<file path="config.mk">
export PLATFORM = asap7
export DESIGN_NAME = pcie_fifo_arbiter_flat
export DESIGN_NICKNAME = d
export VERILOG_FILES = /design/src/rtl/pcie_fifo_arbiter_if.sv /design/src/rtl/pcie_fifo_arbiter.sv /design/src/flat_wrapper.sv
export SDC_FILE = /design/constraint.sdc
export NUM_CORES = 1
export LEC_CHECK = 0
export BUFFER_PORTS_ARGS = -buffer_cell BUFx4_ASAP7_75t_R
export CORE_AREA = 1 1 9 9.2
export CORNER = TC
export CTS_CLUSTER_SIZE = 30
export DETAILED_ROUTE_END_ITERATION = 7
export DIE_AREA = 0 0 10 10.2
export PLACE_DENSITY = 0.79
export SYNTH_ARGS = -nofsm -noshare
export SYNTH_HDL_FRONTEND = slang
export SYNTH_SLANG_ARGS = --single-unit
</file>
<file path="constraint.sdc">
# times in ps, capacitances in fF
create_clock -name clk -period 390 [get_ports clk]
set_input_delay 39 -clock clk [delete_from_list [all_inputs] [get_ports clk]]
set_output_delay 39 -clock clk [all_outputs]
set_load 0.5 [all_outputs]
</file>
<file path="src/rtl/pcie_fifo_arbiter_if.sv">
// Bundle of the scheduler's control, data and status signals between the
// four input FIFOs, the shared output FIFO and the arbiter itself.
interface pcie_fifo_arbiter_if #(
    parameter int DATA_WIDTH = 12
);
    logic                      enable;
    logic [3:0]                fifo_empty;
    logic [4*DATA_WIDTH-1:0]   fifo_data;
    logic                      out_almost_full;
    logic                      out_full;
    logic                      out_error;
    logic [3:0]                pop;
    logic                      push;
    logic [DATA_WIDTH-1:0]     data_out;
    logic [1:0]                grant;
    logic [1:0]                state;
    logic [7:0]                push_count;

    // Arbiter side: consumes FIFO flags/data, produces pops, pushes and status.
    modport slave (
        input  enable, fifo_empty, fifo_data, out_almost_full, out_full, out_error,
        output pop, push, data_out, grant, state, push_count
    );

    // Environment side: owns the FIFOs and observes the arbiter.
    modport master (
        output enable, fifo_empty, fifo_data, out_almost_full, out_full, out_error,
        input  pop, push, data_out, grant, state, push_count
    );
endinterface

</file>
<file path="src/rtl/pcie_fifo_arbiter.sv">
// Round-robin read scheduler: drains four input FIFOs into one shared output
// FIFO, bounded bursts per requester, throttled by the output FIFO flags and
// latched into a sticky ERROR state on output-FIFO overflow.
module pcie_fifo_arbiter #(
    parameter int DATA_WIDTH = 12,
    parameter int BURST      = 4
) (
    input logic               clk,
    input logic               reset,
    pcie_fifo_arbiter_if.slave bus
);

    typedef enum logic [1:0] {
        ST_IDLE   = 2'd0,
        ST_ACTIVE = 2'd1,
        ST_PAUSE  = 2'd2,
        ST_ERROR  = 2'd3
    } state_t;

    state_t     r_state;
    state_t     w_state_nxt;
    logic [1:0] r_grant;
    logic [1:0] w_grant_nxt;
    logic [3:0] r_cnt;
    logic [3:0] w_cnt_inc;
    logic [3:0] w_cnt_nxt;
    logic [2:0] w_next;
    logic       r_valid;
    logic [1:0] r_idx;
    logic [7:0] r_push_count;
    logic       w_pop_any;
    logic       w_push;
    logic       w_throttle;

    // Nearest non-empty requester after cur (mod 4): {found, index}.
    function automatic logic [2:0] next_ready(input logic [1:0] cur,
                                              input logic [3:0] empty);
        logic [1:0] cand;
        next_ready = 3'b000;
        for (int k = 3; k >= 1; k--) begin
            cand = cur + 2'(k);
            if (!empty[cand]) begin
                next_ready = {1'b1, cand};
            end else begin
                next_ready = next_ready;
            end
        end
    endfunction

    assign w_throttle = bus.out_almost_full | bus.out_full;

    // Pop/push decode: pop only when active with room; an in-flight push is
    // dropped the moment the output FIFO reports an error.
    always_comb begin
        w_pop_any = 1'b0;
        w_push    = 1'b0;
        if ((r_state == ST_ACTIVE) && !bus.fifo_empty[r_grant] && !w_throttle && !bus.out_error) begin
            w_pop_any = 1'b1;
        end else begin
            w_pop_any = 1'b0;
        end
        if (r_valid && (r_state != ST_ERROR) && !bus.out_error) begin
            w_push = 1'b1;
        end else begin
            w_push = 1'b0;
        end
    end

    assign bus.pop        = w_pop_any ? (4'b0001 << r_grant) : 4'b0000;
    assign bus.push       = w_push;
    assign bus.data_out   = w_push ? bus.fifo_data[r_idx*DATA_WIDTH +: DATA_WIDTH]
                                   : {DATA_WIDTH{1'b0}};
    assign bus.grant      = r_grant;
    assign bus.state      = r_state;
    assign bus.push_count = r_push_count;

    // Next-state logic; an output-FIFO error overrides everything and sticks.
    always_comb begin
        w_state_nxt = r_state;
        if (bus.out_error) begin
            w_state_nxt = ST_ERROR;
        end else begin
            case (r_state)
                ST_IDLE: begin
                    if (bus.enable && !(&bus.fifo_empty)) begin
                        w_state_nxt = ST_ACTIVE;
                    end else begin
                        w_state_nxt = ST_IDLE;
                    end
                end
                ST_ACTIVE: begin
                    if (!bus.enable) begin
                        w_state_nxt = ST_IDLE;
                    end else if (w_throttle) begin
                        w_state_nxt = ST_PAUSE;
                    end else if (&bus.fifo_empty) begin
                        w_state_nxt = ST_IDLE;
                    end else begin
                        w_state_nxt = ST_ACTIVE;
                    end
                end
                ST_PAUSE: begin
                    if (!bus.enable) begin
                        w_state_nxt = ST_IDLE;
                    end else if (!w_throttle) begin
                        w_state_nxt = ST_ACTIVE;
                    end else begin
                        w_state_nxt = ST_PAUSE;
                    end
                end
                ST_ERROR: begin
                    w_state_nxt = ST_ERROR;
                end
                default: begin
                    w_state_nxt = ST_ERROR;
                end
            endcase
        end
    end

    // Burst counting and rotation: move on when the burst is spent or the
    // granted FIFO ran dry; stay put when nobody else has data.
    always_comb begin
        w_cnt_inc   = r_cnt + {3'b000, w_pop_any};
        w_next      = next_ready(r_grant, bus.fifo_empty);
        w_cnt_nxt   = w_cnt_inc;
        w_grant_nxt = r_grant;
        if ((w_cnt_inc == 4'(BURST)) || bus.fifo_empty[r_grant]) begin
            w_cnt_nxt = 4'd0;
            if (w_next[2]) begin
                w_grant_nxt = w_next[1:0];
            end else begin
                w_grant_nxt = r_grant;
            end
        end else begin
            w_cnt_nxt   = w_cnt_inc;
            w_grant_nxt = r_grant;
        end
    end

    // State register.
    always_ff @(posedge clk or posedge reset) begin
        if (reset) begin
            r_state <= ST_IDLE;
        end else begin
            r_state <= w_state_nxt;
        end
    end

    // Grant pointer and burst counter.
    always_ff @(posedge clk or posedge reset) begin
        if (reset) begin
            r_grant <= 2'd0;
            r_cnt   <= 4'd0;
        end else begin
            r_grant <= w_grant_nxt;
            r_cnt   <= w_cnt_nxt;
        end
    end

    // One-stage pop-to-push pipeline: remembers which FIFO to forward next cycle.
    always_ff @(posedge clk or posedge reset) begin
        if (reset) begin
            r_valid <= 1'b0;
            r_idx   <= 2'd0;
        end else begin
            r_valid <= w_pop_any;
            r_idx   <= r_grant;
        end
    end

    // Free-running count of accepted pushes, wrapping at 8 bits.
    always_ff @(posedge clk or posedge reset) begin
        if (reset) begin
            r_push_count <= 8'd0;
        end else if (w_push) begin
            r_push_count <= r_push_count + 8'd1;
        end else begin
            r_push_count <= r_push_count;
        end
    end

endmodule

</file>
<file path="src/flat_wrapper.sv">
// flat-port wrapper written by rule: the top's interface ports become plain ports
module pcie_fifo_arbiter_flat 
#(
    parameter int DATA_WIDTH = 12,
    parameter int BURST      = 4
)
  (clk, reset, bus_enable, bus_fifo_empty, bus_fifo_data, bus_out_almost_full, bus_out_full, bus_out_error, bus_pop, bus_push, bus_data_out, bus_grant, bus_state, bus_push_count);
  pcie_fifo_arbiter_if #(.DATA_WIDTH(DATA_WIDTH)) bus_i ();
  input logic clk;
  input logic reset;
  input wire logic [$bits(bus_i.enable)-1:0] bus_enable;
  input wire logic [$bits(bus_i.fifo_empty)-1:0] bus_fifo_empty;
  input wire logic [$bits(bus_i.fifo_data)-1:0] bus_fifo_data;
  input wire logic [$bits(bus_i.out_almost_full)-1:0] bus_out_almost_full;
  input wire logic [$bits(bus_i.out_full)-1:0] bus_out_full;
  input wire logic [$bits(bus_i.out_error)-1:0] bus_out_error;
  output wire logic [$bits(bus_i.pop)-1:0] bus_pop;
  output wire logic [$bits(bus_i.push)-1:0] bus_push;
  output wire logic [$bits(bus_i.data_out)-1:0] bus_data_out;
  output wire logic [$bits(bus_i.grant)-1:0] bus_grant;
  output wire logic [$bits(bus_i.state)-1:0] bus_state;
  output wire logic [$bits(bus_i.push_count)-1:0] bus_push_count;
  assign bus_i.enable = bus_enable;
  assign bus_i.fifo_empty = bus_fifo_empty;
  assign bus_i.fifo_data = bus_fifo_data;
  assign bus_i.out_almost_full = bus_out_almost_full;
  assign bus_i.out_full = bus_out_full;
  assign bus_i.out_error = bus_out_error;
  assign bus_pop = bus_i.pop;
  assign bus_push = bus_i.push;
  assign bus_data_out = bus_i.data_out;
  assign bus_grant = bus_i.grant;
  assign bus_state = bus_i.state;
  assign bus_push_count = bus_i.push_count;
  pcie_fifo_arbiter #(.DATA_WIDTH(DATA_WIDTH), .BURST(BURST)) u_core (.clk(clk), .reset(reset), .bus(bus_i));
endmodule
</file>
Word level (Yosys, flattened, before mapping)
Cells that the tools add are included.
- bits of input ports: 58
- register bits after elaboration: 19
- word-level logic and storage cells: 62
- output and inout port bits: 29
- bitwise logic cells: 1
- muxes and demuxes: 24
- $lt $le $gt $ge: 4
- $add $sub $neg: 5
- reductions and logical operators: 14
- shift-type cells: 2
- $mul: 1
- equal/unequal tests: 5
- operators by type and width (operator ; count):
    indexed part select 48 x 7 -> 12 bit ; 1
    less-than comparator 2 x 3 -> 1 bit, second input constant ; 4
    two-way mux 12 bit ; 1
    two-way mux 2 bit ; 5
    two-way mux 3 bit ; 3
    adder 8 x 1 -> 8 bit, second input constant ; 1
    binary-select mux 1 bit (select 2 bit) ; 4
    two-way mux 1 bit ; 8
    two-way mux 4 bit ; 2
    case mux 2 bit (4 select lines) ; 1
    logical AND 1 bit ; 6
    adder 2 bit, second input constant ; 2
    adder 4 x 1 -> 4 bit ; 1
    equality test 2 bit, second input constant ; 2
    equality test 4 x 3 -> 1 bit, second input constant ; 1
    logical NOT 1 bit ; 4
    multiplier 2 x 2 -> 4 bit, second input constant ; 1
    AND reduction 4 bit ; 1
    left shift 1 x 2 -> 4 bit, first input constant ; 1
    adder 2 x 1 -> 2 bit, second input constant ; 1
    equality test 2 x 1 -> 1 bit, second input constant ; 1
    logical NOT 2 bit ; 1
    inequality test 2 bit, second input constant ; 1
    AND reduction 2 bit ; 1
    other kinds (2) ; 2

Depth between registers and ports, before layout
Gate-level depths: netlist (run 1).
- depth in word-level cells: 11
- gate-level depth with buffers: 6
- mapped depth without buffers: 5

Worst setup path before layout (run 1)
OpenSTA, ideal clock, no wires.
- path type: reg-to-reg
- from: register u_core.r_state[0] (netlist: u_core.bus.state[0])
- to: register u_core.r_grant[0] (netlist: u_core.bus.grant[0])
- slack: 115.2 ps
- path buffers: 0
- data required time: 361.9 ps
- arrival time: 246.7 ps
- library setup time: 28.1 ps
- period minus slack after synthesis: 274.8 ps
- cell stages (with the launch flop): 6
- cells stage by stage: DFFASRHQNx1 -> OR4x1 -> OR4x1 -> OA221x2 -> OR5x1 -> XNOR2x1
- word-level cells in the longest chain between the ends: 9
- RTL lines (element ; RTL line ; source):
    start: declaration ; pcie_fifo_arbiter.sv:20 ; state_t r_state;
    start signal: assignment ; pcie_fifo_arbiter.sv:146 ; r_state <= w_state_nxt;
    equality test 2 x 1 -> 1 bit ; pcie_fifo_arbiter.sv:57 ; if ((r_state == ST_ACTIVE) && !bus.fifo_empty[r_grant] && !w_throttle && !bus.out_error) begin
    logical AND 1 bit (3 in series) ; pcie_fifo_arbiter.sv:57 ;
    two-way mux 1 bit ; pcie_fifo_arbiter.sv:57 ;
    adder 4 x 1 -> 4 bit ; pcie_fifo_arbiter.sv:124 ; w_cnt_inc = r_cnt + {3'b000, w_pop_any};
    equality test 4 x 3 -> 1 bit ; pcie_fifo_arbiter.sv:128 ; if ((w_cnt_inc == 4'(BURST)) || bus.fifo_empty[r_grant]) begin
    logical OR 1 bit ; pcie_fifo_arbiter.sv:128 ;
    AND reduction 2 bit (no source line) ; n/a ;
    end signal: assignment ; pcie_fifo_arbiter.sv:156 ; r_grant <= w_grant_nxt;
    end: declaration ; pcie_fifo_arbiter.sv:22 ; logic [1:0] r_grant;
No other way between the ends.
A chain may end at the register's enable or synchronous reset.

Worst setup path in the final report (run 1)
- from: register u_core.r_grant[1] (netlist: u_core.bus.grant[1])
- to: output port bus_pop[2]
- word-level cells in the longest chain between the ends: 8
- elaborated cells on any way between the ends: 9
- classes of those cells: shift: 1; mux: 4; reduce/logical: 4
- RTL lines (element ; RTL line ; source):
    binary-select mux 1 bit (select 2 bit) ; pcie_fifo_arbiter.sv:57 ;
    two-way mux 1 bit (not written as such) ; pcie_fifo_arbiter.sv:57 ;
    logical NOT 1 bit ; pcie_fifo_arbiter.sv:57 ;
    logical AND 1 bit (3 in series) ; pcie_fifo_arbiter.sv:57 ;
    two-way mux 1 bit ; pcie_fifo_arbiter.sv:57 ;
    via u_core.w_pop_any ; pcie_fifo_arbiter.sv:31 ; logic w_pop_any;
    two-way mux 4 bit ; pcie_fifo_arbiter.sv:69 ; assign bus.pop = w_pop_any ? (4'b0001 << r_grant) : 4'b0000;
    end: declaration ; flat_wrapper.sv:17 ; output wire logic [$bits(bus_i.pop)-1:0] bus_pop;
The timed path passes the listed nets, and every way through them passes these cells. The select of a mux whose other input is x is not followed.

==> out/results.ini, run 1 <==
[floorplan]
die-area_um2=102
io_pins=87
core_um2=64.3
die_h_um=10.2
die_w_um=10
row_count=30
initial_utilization=0.381

[clocking]
clk_latency_ps=46
cts_hold_buffers=0
cts_tree=done
cts_max_path_buffers=2
clock_sinks=19
cts_root_buffer=BUFx2
cts_max_level=1
numCtsBuffers=3
cts_setup_buffers=0
cts-resized-gates=0
clkTransAtPathRegs_ps=34

[timing]
hold_viol=0
setup_viol=0
fin_tns_setup_ps=0
min_period_ps=362
max_freq_mhz=2760
rsz0062_at_grt=false
slew_violations=0
skew_ps=4.99
hold_slack_ps=19.5
max_slew_margin=0.501
final.period_utilization=0.929
tightestPinTransition_ps=160

[placed_design]
place_hpwl_um=470
io_buffer_count=86
gp_congestion=0.524

[synthesis]
seq_area_frac_synth=0.294
ys_types=30
synth_seq_cells=19
ys_dominant_reg_cell=DFFASRHQNx1
synth_top_area_share=0.294
syn_inst=216
yosys.area.top_type=DFFASRHQNx1
yosys_warnings=1
synth_area_leaders=DFFASRHQNx1, OA211x2, INVx1
syn_area_per_cell_um2=0.113
syn_area_um2=24.5
async_flop_share=1.00

[cells_and_area]
nets=373
syn_to_final_growth_pct=44.2
diodes=0
drive_above_1_share=0.506

[setup_path]
cp_top_family=flip-flops
cp.required_ps=351
critPathKind=reg -> out
slowest_stage=DFFASRHQNx1
cp-start-kind=flop
cp.depth=6
path_max_fanout=9
cp.arrival_ps=323
reg2reg_setup_slack_ps=93
cp_num_buf_inv=2
cp-startpoint=u_core.bus.grant[1]
slowest_delay_ps=94
cp-endpoint=bus_pop[2]
endpoint_kind=primary output
path_cells=INVx2, OA211x2, OR2x2, AND2x2, AND3x1, BUFx4
reg2reg_from=u_core.bus.grant[1]
worst_r2r_path_depth=5
regToRegEndpoint=u_core.bus.grant[0]

[drt]
drt_iter0_markers=58
ant_nets=0
viasPerCell=6.03
drt-total-wl_um=584
m2Wirelength_um=239
detail_route.wl_per_cell_um=1.56
drtPass1Iterations=3
wl_m3_um=244
dr_wl_m4_um=67
num_vias=2255
drc_errors=0

[grt]
grt_pass1_wl_um=912
grt_pass1_vias=2019
grt_max_degree=38
overflow=0
track_usage=0.0684

[power_and_ir_drop]
irDropWorstVdd_v=0.00209
p_leak_uw=0.0308
power.density_nw_per_um2=7640

[outcome]
status=finished clean

[min_path]
hold_path.class=in -> reg

[job]
maxCapViolCount=0

==> registers in the layout, indices dropped and copies added, names as in the netlist <==
signal,cells
u_core.bus.push_count,8
u_core.r_cnt,4
u_core.r_idx,2
u_core.bus.grant,2
u_core.bus.state,2
u_core.r_valid,1
==> layout make-up <==
class	instances	area (um^2)
Clock buffer	4	0.292
Fill cell	347	29.0
Inverter	45	2.00
Multi-Input combinational cell	140	14.4
Sequential cell	19	7.20
Tap cell	60	1.75
Tie cell	19	0.831
Timing Repair Buffer	87	8.86
==> report_power, final <==
part           switching, uW  leakage, uW  total (uW)  internal [uW]
clock network           17.3     0.000273        27.7           10.5
logic                   74.2       0.0273         166           92.2
registers               21.0      0.00323        75.6           54.5
total                    113       0.0308         270            157
==> layout by cell type, fill, tap and decap left out, drive strengths merged <==
cell | synthesis | layout
BUF | 11 | 91
OA221 | 1 | 1
NOR2 | 5 | 5
AO221 | 1 | 1
AO32 | 1 | 1
MAJ | 1 | 1
OA211 | 26 | 26
OAI22 | 1 | 1
AND2 | 18 | 18
OR2 | 7 | 7
AO33 | 1 | 1
OR3 | 6 | 6
AO21 | 17 | 17
OR4 | 3 | 3
OA21 | 4 | 4
INV | 45 | 45
OAI21 | 2 | 2
AND4 | 2 | 2
AND5 | 1 | 1
DFFASRHQN | 19 | 19
OR5 | 2 | 2
AND3 | 12 | 12
TIEHI | 1 | 19
AOI211 | 1 | 1
NAND2 | 20 | 20
XNOR2 | 8 | 8
==> worst min-delay path by stage <==
stage | from | endpoint | slack [ps] | cells after the start
final | bus_out_error | u_core.bus.state[1] | 20 | 2
after floorplan | bus_out_error | u_core.bus.state[0] | 49 | 1
after global placement | u_core.r_cnt[1] | u_core.r_cnt[1] | 75 | 2
after CTS | bus_out_error | u_core.bus.state[1] | 20 | 2
after global routing | bus_out_error | u_core.bus.state[1] | 19 | 2
after detailed placement | u_core.r_cnt[1] | u_core.r_cnt[1] | 76 | 2
==> Yosys cell counts (3+ instances only) <==
master / number
AND2x2: 18
AND3x1: 12
AO21x1: 17
BUFx2: 10
DFFASRHQNx1: 19
INVx1: 43
NAND2x1: 20
NOR2x1: 5
OA211x2: 26
OA21x2: 4
OR2x2: 7
OR3x1: 5
OR4x1: 3
XNOR2x2: 7
==> per-layer routing <==
| metal | GRT usage | vias to the layer above | part of all wire |
|---|---|---|---|
| M6 | 0 | 0 | 0 |
| M3 | 0.117 | 157 | 0.42 |
| M7 | 0 | - | 0 |
| M1 | - | 895 | - |
| M4 | 0.0180 | 38 | 0.11 |
| M2 | 0.176 | 1165 | 0.41 |
| M5 | 0.0253 | 0 | 0.055 |
==> cell families after synthesis <==
| group | count (synthesis) | share of synthesized area |
|---|---|---|
| AO/OA/AOI/OAI | 55 | 0.250 |
| XOR/XNOR | 8 | 0.0530 |
| adder cells (fa/ha/maj) | 1 | 0.00536 |
| buffers and inverters | 56 | 0.117 |
| flip-flops | 19 | 0.294 |
| other | 1 | 0.00179 |
| AND/OR/NAND/NOR | 76 | 0.279 |
==> stage by stage <==
| stage | utilization | std cells | total power [uW] | setup WS (ps) | area [um^2] |
|---|---|---|---|---|---|
| global route | 0.549 | 374 | 281 | 17.0 | 35.3 |
| finish | 0.549 | 374 | 270 | 27.5 | 35.3 |
| CTS | 0.549 | 374 | 271 | 29.0 | 35.3 |
| floorplan | - | 234 | 219 | 115 | 25.3 |
| global placement | 0.545 | 370 | 243 | 84.1 | 35.0 |
| detailed placement | 0.545 | 370 | 244 | 85.3 | 35.0 |
No activity file was read; power rests on OpenSTA's default activity.
==> run 2: changes to the inputs <==
--- a/config.mk
+++ b/config.mk
@@ -6,11 +6,12 @@
 export NUM_CORES = 1
 export LEC_CHECK = 0
 export BUFFER_PORTS_ARGS = -buffer_cell BUFx4_ASAP7_75t_R
-export CORE_AREA = 1 1 9 9.2
+export CORE_AREA = 1.5 1.5 9.5 9.7
 export CORNER = TC
 export CTS_CLUSTER_SIZE = 30
 export DETAILED_ROUTE_END_ITERATION = 7
-export DIE_AREA = 0 0 10 10.2
+export DIE_AREA = 0 0 11 11.2
+export GPL_TIMING_DRIVEN = 0
 export PLACE_DENSITY = 0.79
 export SYNTH_ARGS = -nofsm -noshare
 export SYNTH_HDL_FRONTEND = slang
==> run 2 against run 1 <==
  * Maximum frequency rose by 3.7%
  * Flip-flop and latch count did not move
  * Global-route usage fell by 0.52 points
  * Power rose by 9.6%
  * First-iteration DRC count fell by 38%
  * Critical path type unchanged
  * Highest routed layer unchanged
  * Sequential share of layout area fell by 0.43 points
  * Largest power group unchanged
==> out/results.ini, run 2 (same netlist as run 1, synthesis figures left out) <==
[outcome]
status=finished clean

[clocking]
cts_max_path_buffers=2  ; unchanged
numCtsBuffers=3  ; unchanged
cts_max_level=1  ; unchanged
clock_sinks=19  ; unchanged
cts-resized-gates=0  ; unchanged
cts_root_buffer=BUFx2
clkTransAtPathRegs_ps=34  ; about the same
cts_setup_buffers=0  ; unchanged
cts_tree=done
cts_hold_buffers=0  ; unchanged
clk_latency_ps=47  ; about the same

[drt]
wl_m3_um=274  ; +12%
ant_nets=0  ; unchanged
dr_wl_m4_um=66  ; -1.5%
num_vias=2280  ; +1.1%
drt-total-wl_um=658  ; +13%
viasPerCell=5.98  ; -0.75%
detail_route.wl_per_cell_um=1.73  ; +11%
m2Wirelength_um=289  ; +21%
drt_iter0_markers=36  ; -38%
drtPass1Iterations=3  ; unchanged
drc_errors=0  ; unchanged

[power_and_ir_drop]
p_leak_uw=0.0318  ; +3.2%
irDropWorstVdd_v=0.00203  ; -3.2%
total_power_uw=296  ; +9.6%
power.density_nw_per_um2=8200  ; +7.3%

[setup_path]
cp-startpoint=u_core.bus.grant[0]
path_cells=BUFx2, OA211x2, OR2x2, AND2x2, AND3x1, BUFx4
cp.arrival_ps=311  ; -13 ps
slowest_stage=DFFASRHQNx1
cp_top_family=flip-flops
cp-start-kind=flop
cp.required_ps=351  ; about the same
reg2reg_setup_slack_ps=102  ; +9 ps
slowest_delay_ps=80  ; -13 ps
reg2reg_from=u_core.bus.state[0]
critPathKind=reg -> out
path_max_fanout=10  ; +1
endpoint_kind=primary output
regToRegEndpoint=u_core.bus.grant[0]
cp_num_buf_inv=2  ; unchanged
cp-endpoint=bus_pop[1]
worst_r2r_path_depth=5  ; unchanged
cp.depth=6  ; unchanged

[cells_and_area]
largest_reg_flops=8  ; unchanged
n_fill_cell=346  ; -0.29%
diodes=0  ; unchanged
drive_above_1_share=0.520  ; +0.0138
final_cell_area_um2=36.1  ; +2.1%
multi_input_area_um2=14.4  ; unchanged
nets=382  ; +2.4%
final_cell_mix=BUFx4, INVx1, OA211x2
syn_to_final_growth_pct=47.3
seqCellArea_um2=7.20  ; unchanged
mostFrequentLayoutCell=BUFx4

[grt]
grt_pass1_wl_mm=1.01  ; +11%
grt_max_degree=20  ; -47%
track_usage=0.0632  ; -0.00522
overflow=0  ; unchanged
grt_pass1_vias=2048  ; +1.4%

[floorplan]
io_pins=87  ; unchanged
die_h_um=11.2  ; +9.8%
die_w_um=11  ; +10%
row_count=29  ; -3.3%
die-area_um2=123  ; +21%
initial_utilization=0.394  ; +0.0131
core_um2=62.2  ; -3.3%

[timing]
tightestPinTransition_ps=163  ; +3.10 ps
max_slew_margin=0.491  ; -0.00969
max_freq_mhz=2860  ; +3.7%
skew_ps=4.00  ; -0.988 ps
slew_violations=0  ; unchanged
setup_viol=0  ; unchanged
final.period_utilization=0.896  ; -0.0332
rsz0062_at_grt=false
min_period_ps=350  ; -13.0 ps
hold_viol=0  ; unchanged
fin_tns_setup_ps=0  ; unchanged

[placed_design]
place_area_um2=35.6  ; +1.8%
place_hpwl_um=534  ; +13%
io_buffer_count=85  ; -1.2%
gp_congestion=0.525  ; +0.11%

[job]
maxCapViolCount=0  ; unchanged

[min_path]
hold_path.class=in -> reg

-- run 2: cell count changes in the layout (fill, tap and decap cells not counted), sizes merged --
cell  delta
BUF      +9
-- run 2: power breakdown --
part           internal, uW  total, uW  leakage, uW  switching (uW)
registers              54.4       61.2      0.00323            6.79
logic                   103        198       0.0281            94.6
clock network          18.7       37.0     0.000512            18.3
total                   176        296       0.0318             120
-- run 2: worst reg2reg max path: cells and delay by family (launching register included) --
kind | cells | stage delay (ps)
compound gates | 1 | 33
flops | 1 | 78
xor+xnor | 1 | 14
simple gates | 3 | 144
-- run 2: area by class of cell --
type / count / share of cell area
multi-input combinational: 140 / 0.399
timing repair buffer: 85 / 0.241
sequential: 19 / 0.200
inverter: 45 / 0.0554
tap: 58 / 0.0469
buffer: 11 / 0.0243
tie: 19 / 0.0230
clock buffer: 4 / 0.0117
-- run 2: per-layer routing --
layer,vias to the layer above,global-route usage,part of all wire
M5,0,0.0217,0.043
M7,-,0,0
M6,0,0,0
M4,33,0.0184,0.10
M2,1195,0.160,0.44
M1,913,-,-
M3,139,0.109,0.42
-- run 2: through the flow --
step / worst slack, ps / cells / hold slack [ps] / util
after CTS: 38.1 / 381 / 17.7 / 0.580
after global routing: 27.9 / 381 / 16.1 / 0.580
final: 40.5 / 381 / 18.6 / 0.580
after detailed placement: 97.4 / 377 / 74.0 / 0.574
after global placement: 98.3 / 377 / 73.4 / 0.574
after floorplan: 115 / 234 / 49.3 / -
-- run 2: how the worst min path moves through the flow --
stage	from	endpoint	slack [ps]	depth (start not counted)
5_1_grt	bus_out_error	u_core.bus.state[0]	16	2
3_3_place_gp	u_core.bus.grant[1]	u_core.bus.grant[1]	73	2
3_5_place_dp	u_core.bus.grant[1]	u_core.bus.grant[1]	74	2
6_report	bus_out_error	u_core.bus.state[1]	19	2
4_1_cts	bus_out_error	u_core.bus.state[0]	18	2
2_1_floorplan	bus_out_error	u_core.bus.state[0]	49	1
==> run 3: changes to the inputs <==
--- a/config.mk
+++ b/config.mk
@@ -5,14 +5,15 @@
 export SDC_FILE = /design/constraint.sdc
 export NUM_CORES = 1
 export LEC_CHECK = 0
+export ABC_AREA = 1
 export BUFFER_PORTS_ARGS = -buffer_cell BUFx4_ASAP7_75t_R
-export CORE_AREA = 1.5 1.5 9.5 9.7
+export CORE_AREA = 1.5 1.5 9.8 10
 export CORNER = TC
 export CTS_CLUSTER_SIZE = 30
 export DETAILED_ROUTE_END_ITERATION = 7
-export DIE_AREA = 0 0 11 11.2
+export DIE_AREA = 0 0 11.3 11.5
 export GPL_TIMING_DRIVEN = 0
-export PLACE_DENSITY = 0.79
+export PLACE_DENSITY = 0.78
 export SYNTH_ARGS = -nofsm -noshare
 export SYNTH_HDL_FRONTEND = slang
 export SYNTH_SLANG_ARGS = --single-unit
==> run 3 against run 2 <==
  * Maximum frequency rose by 1.6%
  * Sequential share of layout area decreased by 1.1 points
  * Critical path type unchanged
  * Global-route usage decreased by 0.33 points
  * Flip-flop and latch count unchanged
  * Count of clock-buffer cells in the layout is 1 lower
  * Largest power group unchanged
  * Critical endpoint is now bus_pop[0]
  * Critical path depth unchanged
  * Synthesized area up 8.2%
  * Final area up 5.8%
  * Via count down 3.1%
  * Clock power fell by 24%
  * Final cell count up 0.79%
  * Combinational power is 44% higher
==> out/results.ini, run 3 <==
[power_and_ir_drop]
power.density_nw_per_um2=9760  ; +19%
power_frac_comb=0.764  ; +0.096
switching_share=0.433  ; +0.0284
power.switching_uw=161  ; +35%
p_int_uw=211  ; +20%
clkPwrFrac=0.076  ; -0.049
irDropWorstVdd_v=0.00262  ; +29%
seqPwrFrac=0.160  ; -0.047
p_leak_uw=0.0359  ; +13%

[timing]
hold_slack_ps=32.2  ; +13.6 ps
tightestPinTransition_ps=159  ; -3.61 ps
hold_viol=0  ; unchanged
slew_violations=0  ; unchanged
min_period_ps=344  ; -5.51 ps
max_slew_margin=0.502  ; +0.0113
skew_ps=4.70  ; +0.697 ps
fin_tns_setup_ps=0  ; unchanged
fin_ws_ps=46.0  ; +5.51 ps
setup_viol=0  ; unchanged
max_freq_mhz=2910  ; +1.6%
rsz0062_at_grt=false
final.period_utilization=0.882  ; -0.0141

[placed_design]
pre_cts_ws_ps=58.4  ; -39.0 ps
gp_congestion=0.507  ; -3.4%
place_hpwl_um=557  ; +4.3%
place_area_um2=37.9  ; +6.2%
placed_cells=380  ; +0.80%
io_buffer_count=86  ; +1.2%

[drt]
drtPass1Iterations=2  ; -1
drt_iter0_markers=49  ; +36%
wl_m3_um=288  ; +5.1%
num_vias=2209  ; -3.1%
detail_route.wl_per_cell_um=1.70  ; -1.4%
m2Wirelength_um=258  ; -11%
ant_nets=0  ; unchanged
drc_errors=0  ; unchanged
drt-total-wl_um=654  ; -0.61%
dr_wl_m4_um=79  ; +20%
viasPerCell=5.75  ; -3.9%

[clocking]
clkTransAtPathRegs_ps=36  ; +3 ps
numCtsBuffers=3  ; unchanged
cts_setup_buffers=0  ; unchanged
cts_tree=done
cts_max_path_buffers=2  ; unchanged
cts-resized-gates=0  ; unchanged
clock_sinks=19  ; unchanged
cts_hold_buffers=0  ; unchanged
cts_root_buffer=BUFx2
cts_max_level=1  ; unchanged
clk_latency_ps=47  ; about the same

[setup_path]
path_max_fanout=10  ; unchanged
cp-start-kind=flop
critPathKind=reg -> out
endpoint_kind=primary output
cp.required_ps=351  ; about the same
cp.arrival_ps=305  ; -6 ps

[floorplan]
core_um2=69.2  ; +11%
die-area_um2=130  ; +5.5%
die_w_um=11.3  ; +2.7%
io_pins=87  ; unchanged
die_h_um=11.5  ; +2.7%
initial_utilization=0.383  ; -0.0110
row_count=31  ; +6.9%

[cells_and_area]
largest_reg_flops=8  ; unchanged
diodes=0  ; unchanged
final_cell_mix=BUFx4, OA21x2, INVx1
mostFrequentLayoutCell=BUFx4
final_cell_area_um2=38.2  ; +5.8%
syn_to_final_growth_pct=44.1
drive_above_1_share=0.596  ; +0.0761
nets=381  ; -0.26%
fin_cells=384  ; +0.79%

[grt]
grt_max_degree=20  ; unchanged
overflow=0  ; unchanged
grt_pass1_vias=2204  ; +7.6%
grt_pass1_wl_mm=1.03  ; +1.8%
track_usage=0.0599  ; -0.00332

[synthesis]
synth_area_leaders=DFFASRHQNx1, OA21x2, XOR2x2
synth_seq_cells=19  ; unchanged
synth.most_common_cell=OA21x2
syn_area_per_cell_um2=0.124  ; +9.2%
yosys.area.top_type=DFFASRHQNx1
ys_types=27  ; -10%
synth_common_cells=OA21x2, INVx1, DFFASRHQNx1
async_flop_share=1.00  ; unchanged
syn_inst=214  ; -0.93%
synth_top_area_share=0.272  ; -0.0222
seq_area_frac_synth=0.272  ; -0.0222
ys_dominant_reg_cell=DFFASRHQNx1
yosys_warnings=1  ; unchanged
syn_area_um2=26.5  ; +8.2%

[min_path]
hold_path.class=in -> async

[outcome]
status=finished clean

[job]
maxCapViolCount=0  ; unchanged

-- run 3: path summary, 6_finish.rpt --
check / depth (start not counted) / end / startpoint / slack, ps
min: 2 / u_core.r_cnt[2] / reset / 32
max in group asynchronous: 2 / u_core.r_cnt[0] / reset / 327
min in group clk: 3 / u_core.bus.state[1] / bus_enable / 33
min reg2reg: 1 / u_core.bus.push_count[5] / u_core.bus.push_count[5] / 73
max: 6 / bus_pop[0] / u_core.bus.grant[0] / 46
max reg2reg: 10 / u_core.bus.push_count[7] / u_core.bus.state[0] / 54
-- run 3: area by class of cell --
class,instances,area (um^2)
buffer,9,0.948
clock buffer,3,0.219
clock inverter,1,0.0875
fill,388,31.0
inverter,33,1.81
multi-input combinational,152,16.5
sequential,19,7.20
tap,62,1.81
tie,19,0.831
timing repair buffer,86,8.78
-- run 3: kinds of logic (layout without fill, tap and decap cells) --
family | Yosys count | in the layout | synth area share
buffers and inverters | 42 | 132 | 0.104
AO/OA/AOI/OAI | 84 | 84 | 0.329
flip-flops | 19 | 19 | 0.272
AND/OR/NAND/NOR | 55 | 55 | 0.214
other | 1 | 19 | 0.00165
XOR/XNOR | 13 | 13 | 0.0793
-- run 3: layer usage --
metal | vias to the layer above | share of wire | global-route usage
M1 | 893 | - | -
M4 | 28 | 0.12 | 0.0198
M3 | 121 | 0.44 | 0.114
M7 | - | 0 | 0
M5 | 0 | 0.041 | 0.0173
M6 | 0 | 0 | 0
M2 | 1167 | 0.39 | 0.142
-- run 3: power groups by stage --
stage	clock, uW	combinational, uW	sequential, uW
global route	30.8	299	60.6
CTS	28.9	287	60.0
floorplan	0	244	60.8
global placement	0	284	61.5
finish	28.3	285	59.7
detailed placement	0	286	61.7
-- run 3: stage by stage --
| step | util | total power, uW |
|---|---|---|
| 6_report | 0.552 | 373 |
| 5_1_grt | 0.552 | 390 |
| 4_1_cts | 0.552 | 376 |
| 3_5_place_dp | 0.548 | 348 |
| 3_3_place_gp | 0.548 | 346 |
| 2_1_floorplan | - | 304 |
-- run 3: critical path: stages, from the launching register on --
cell,delay [ps]
DFFASRHQNx1,82
BUFx12f,31
NOR2x2,13
OAI21x1,15
AOI21x1,49
AND3x1,40
BUFx4,24
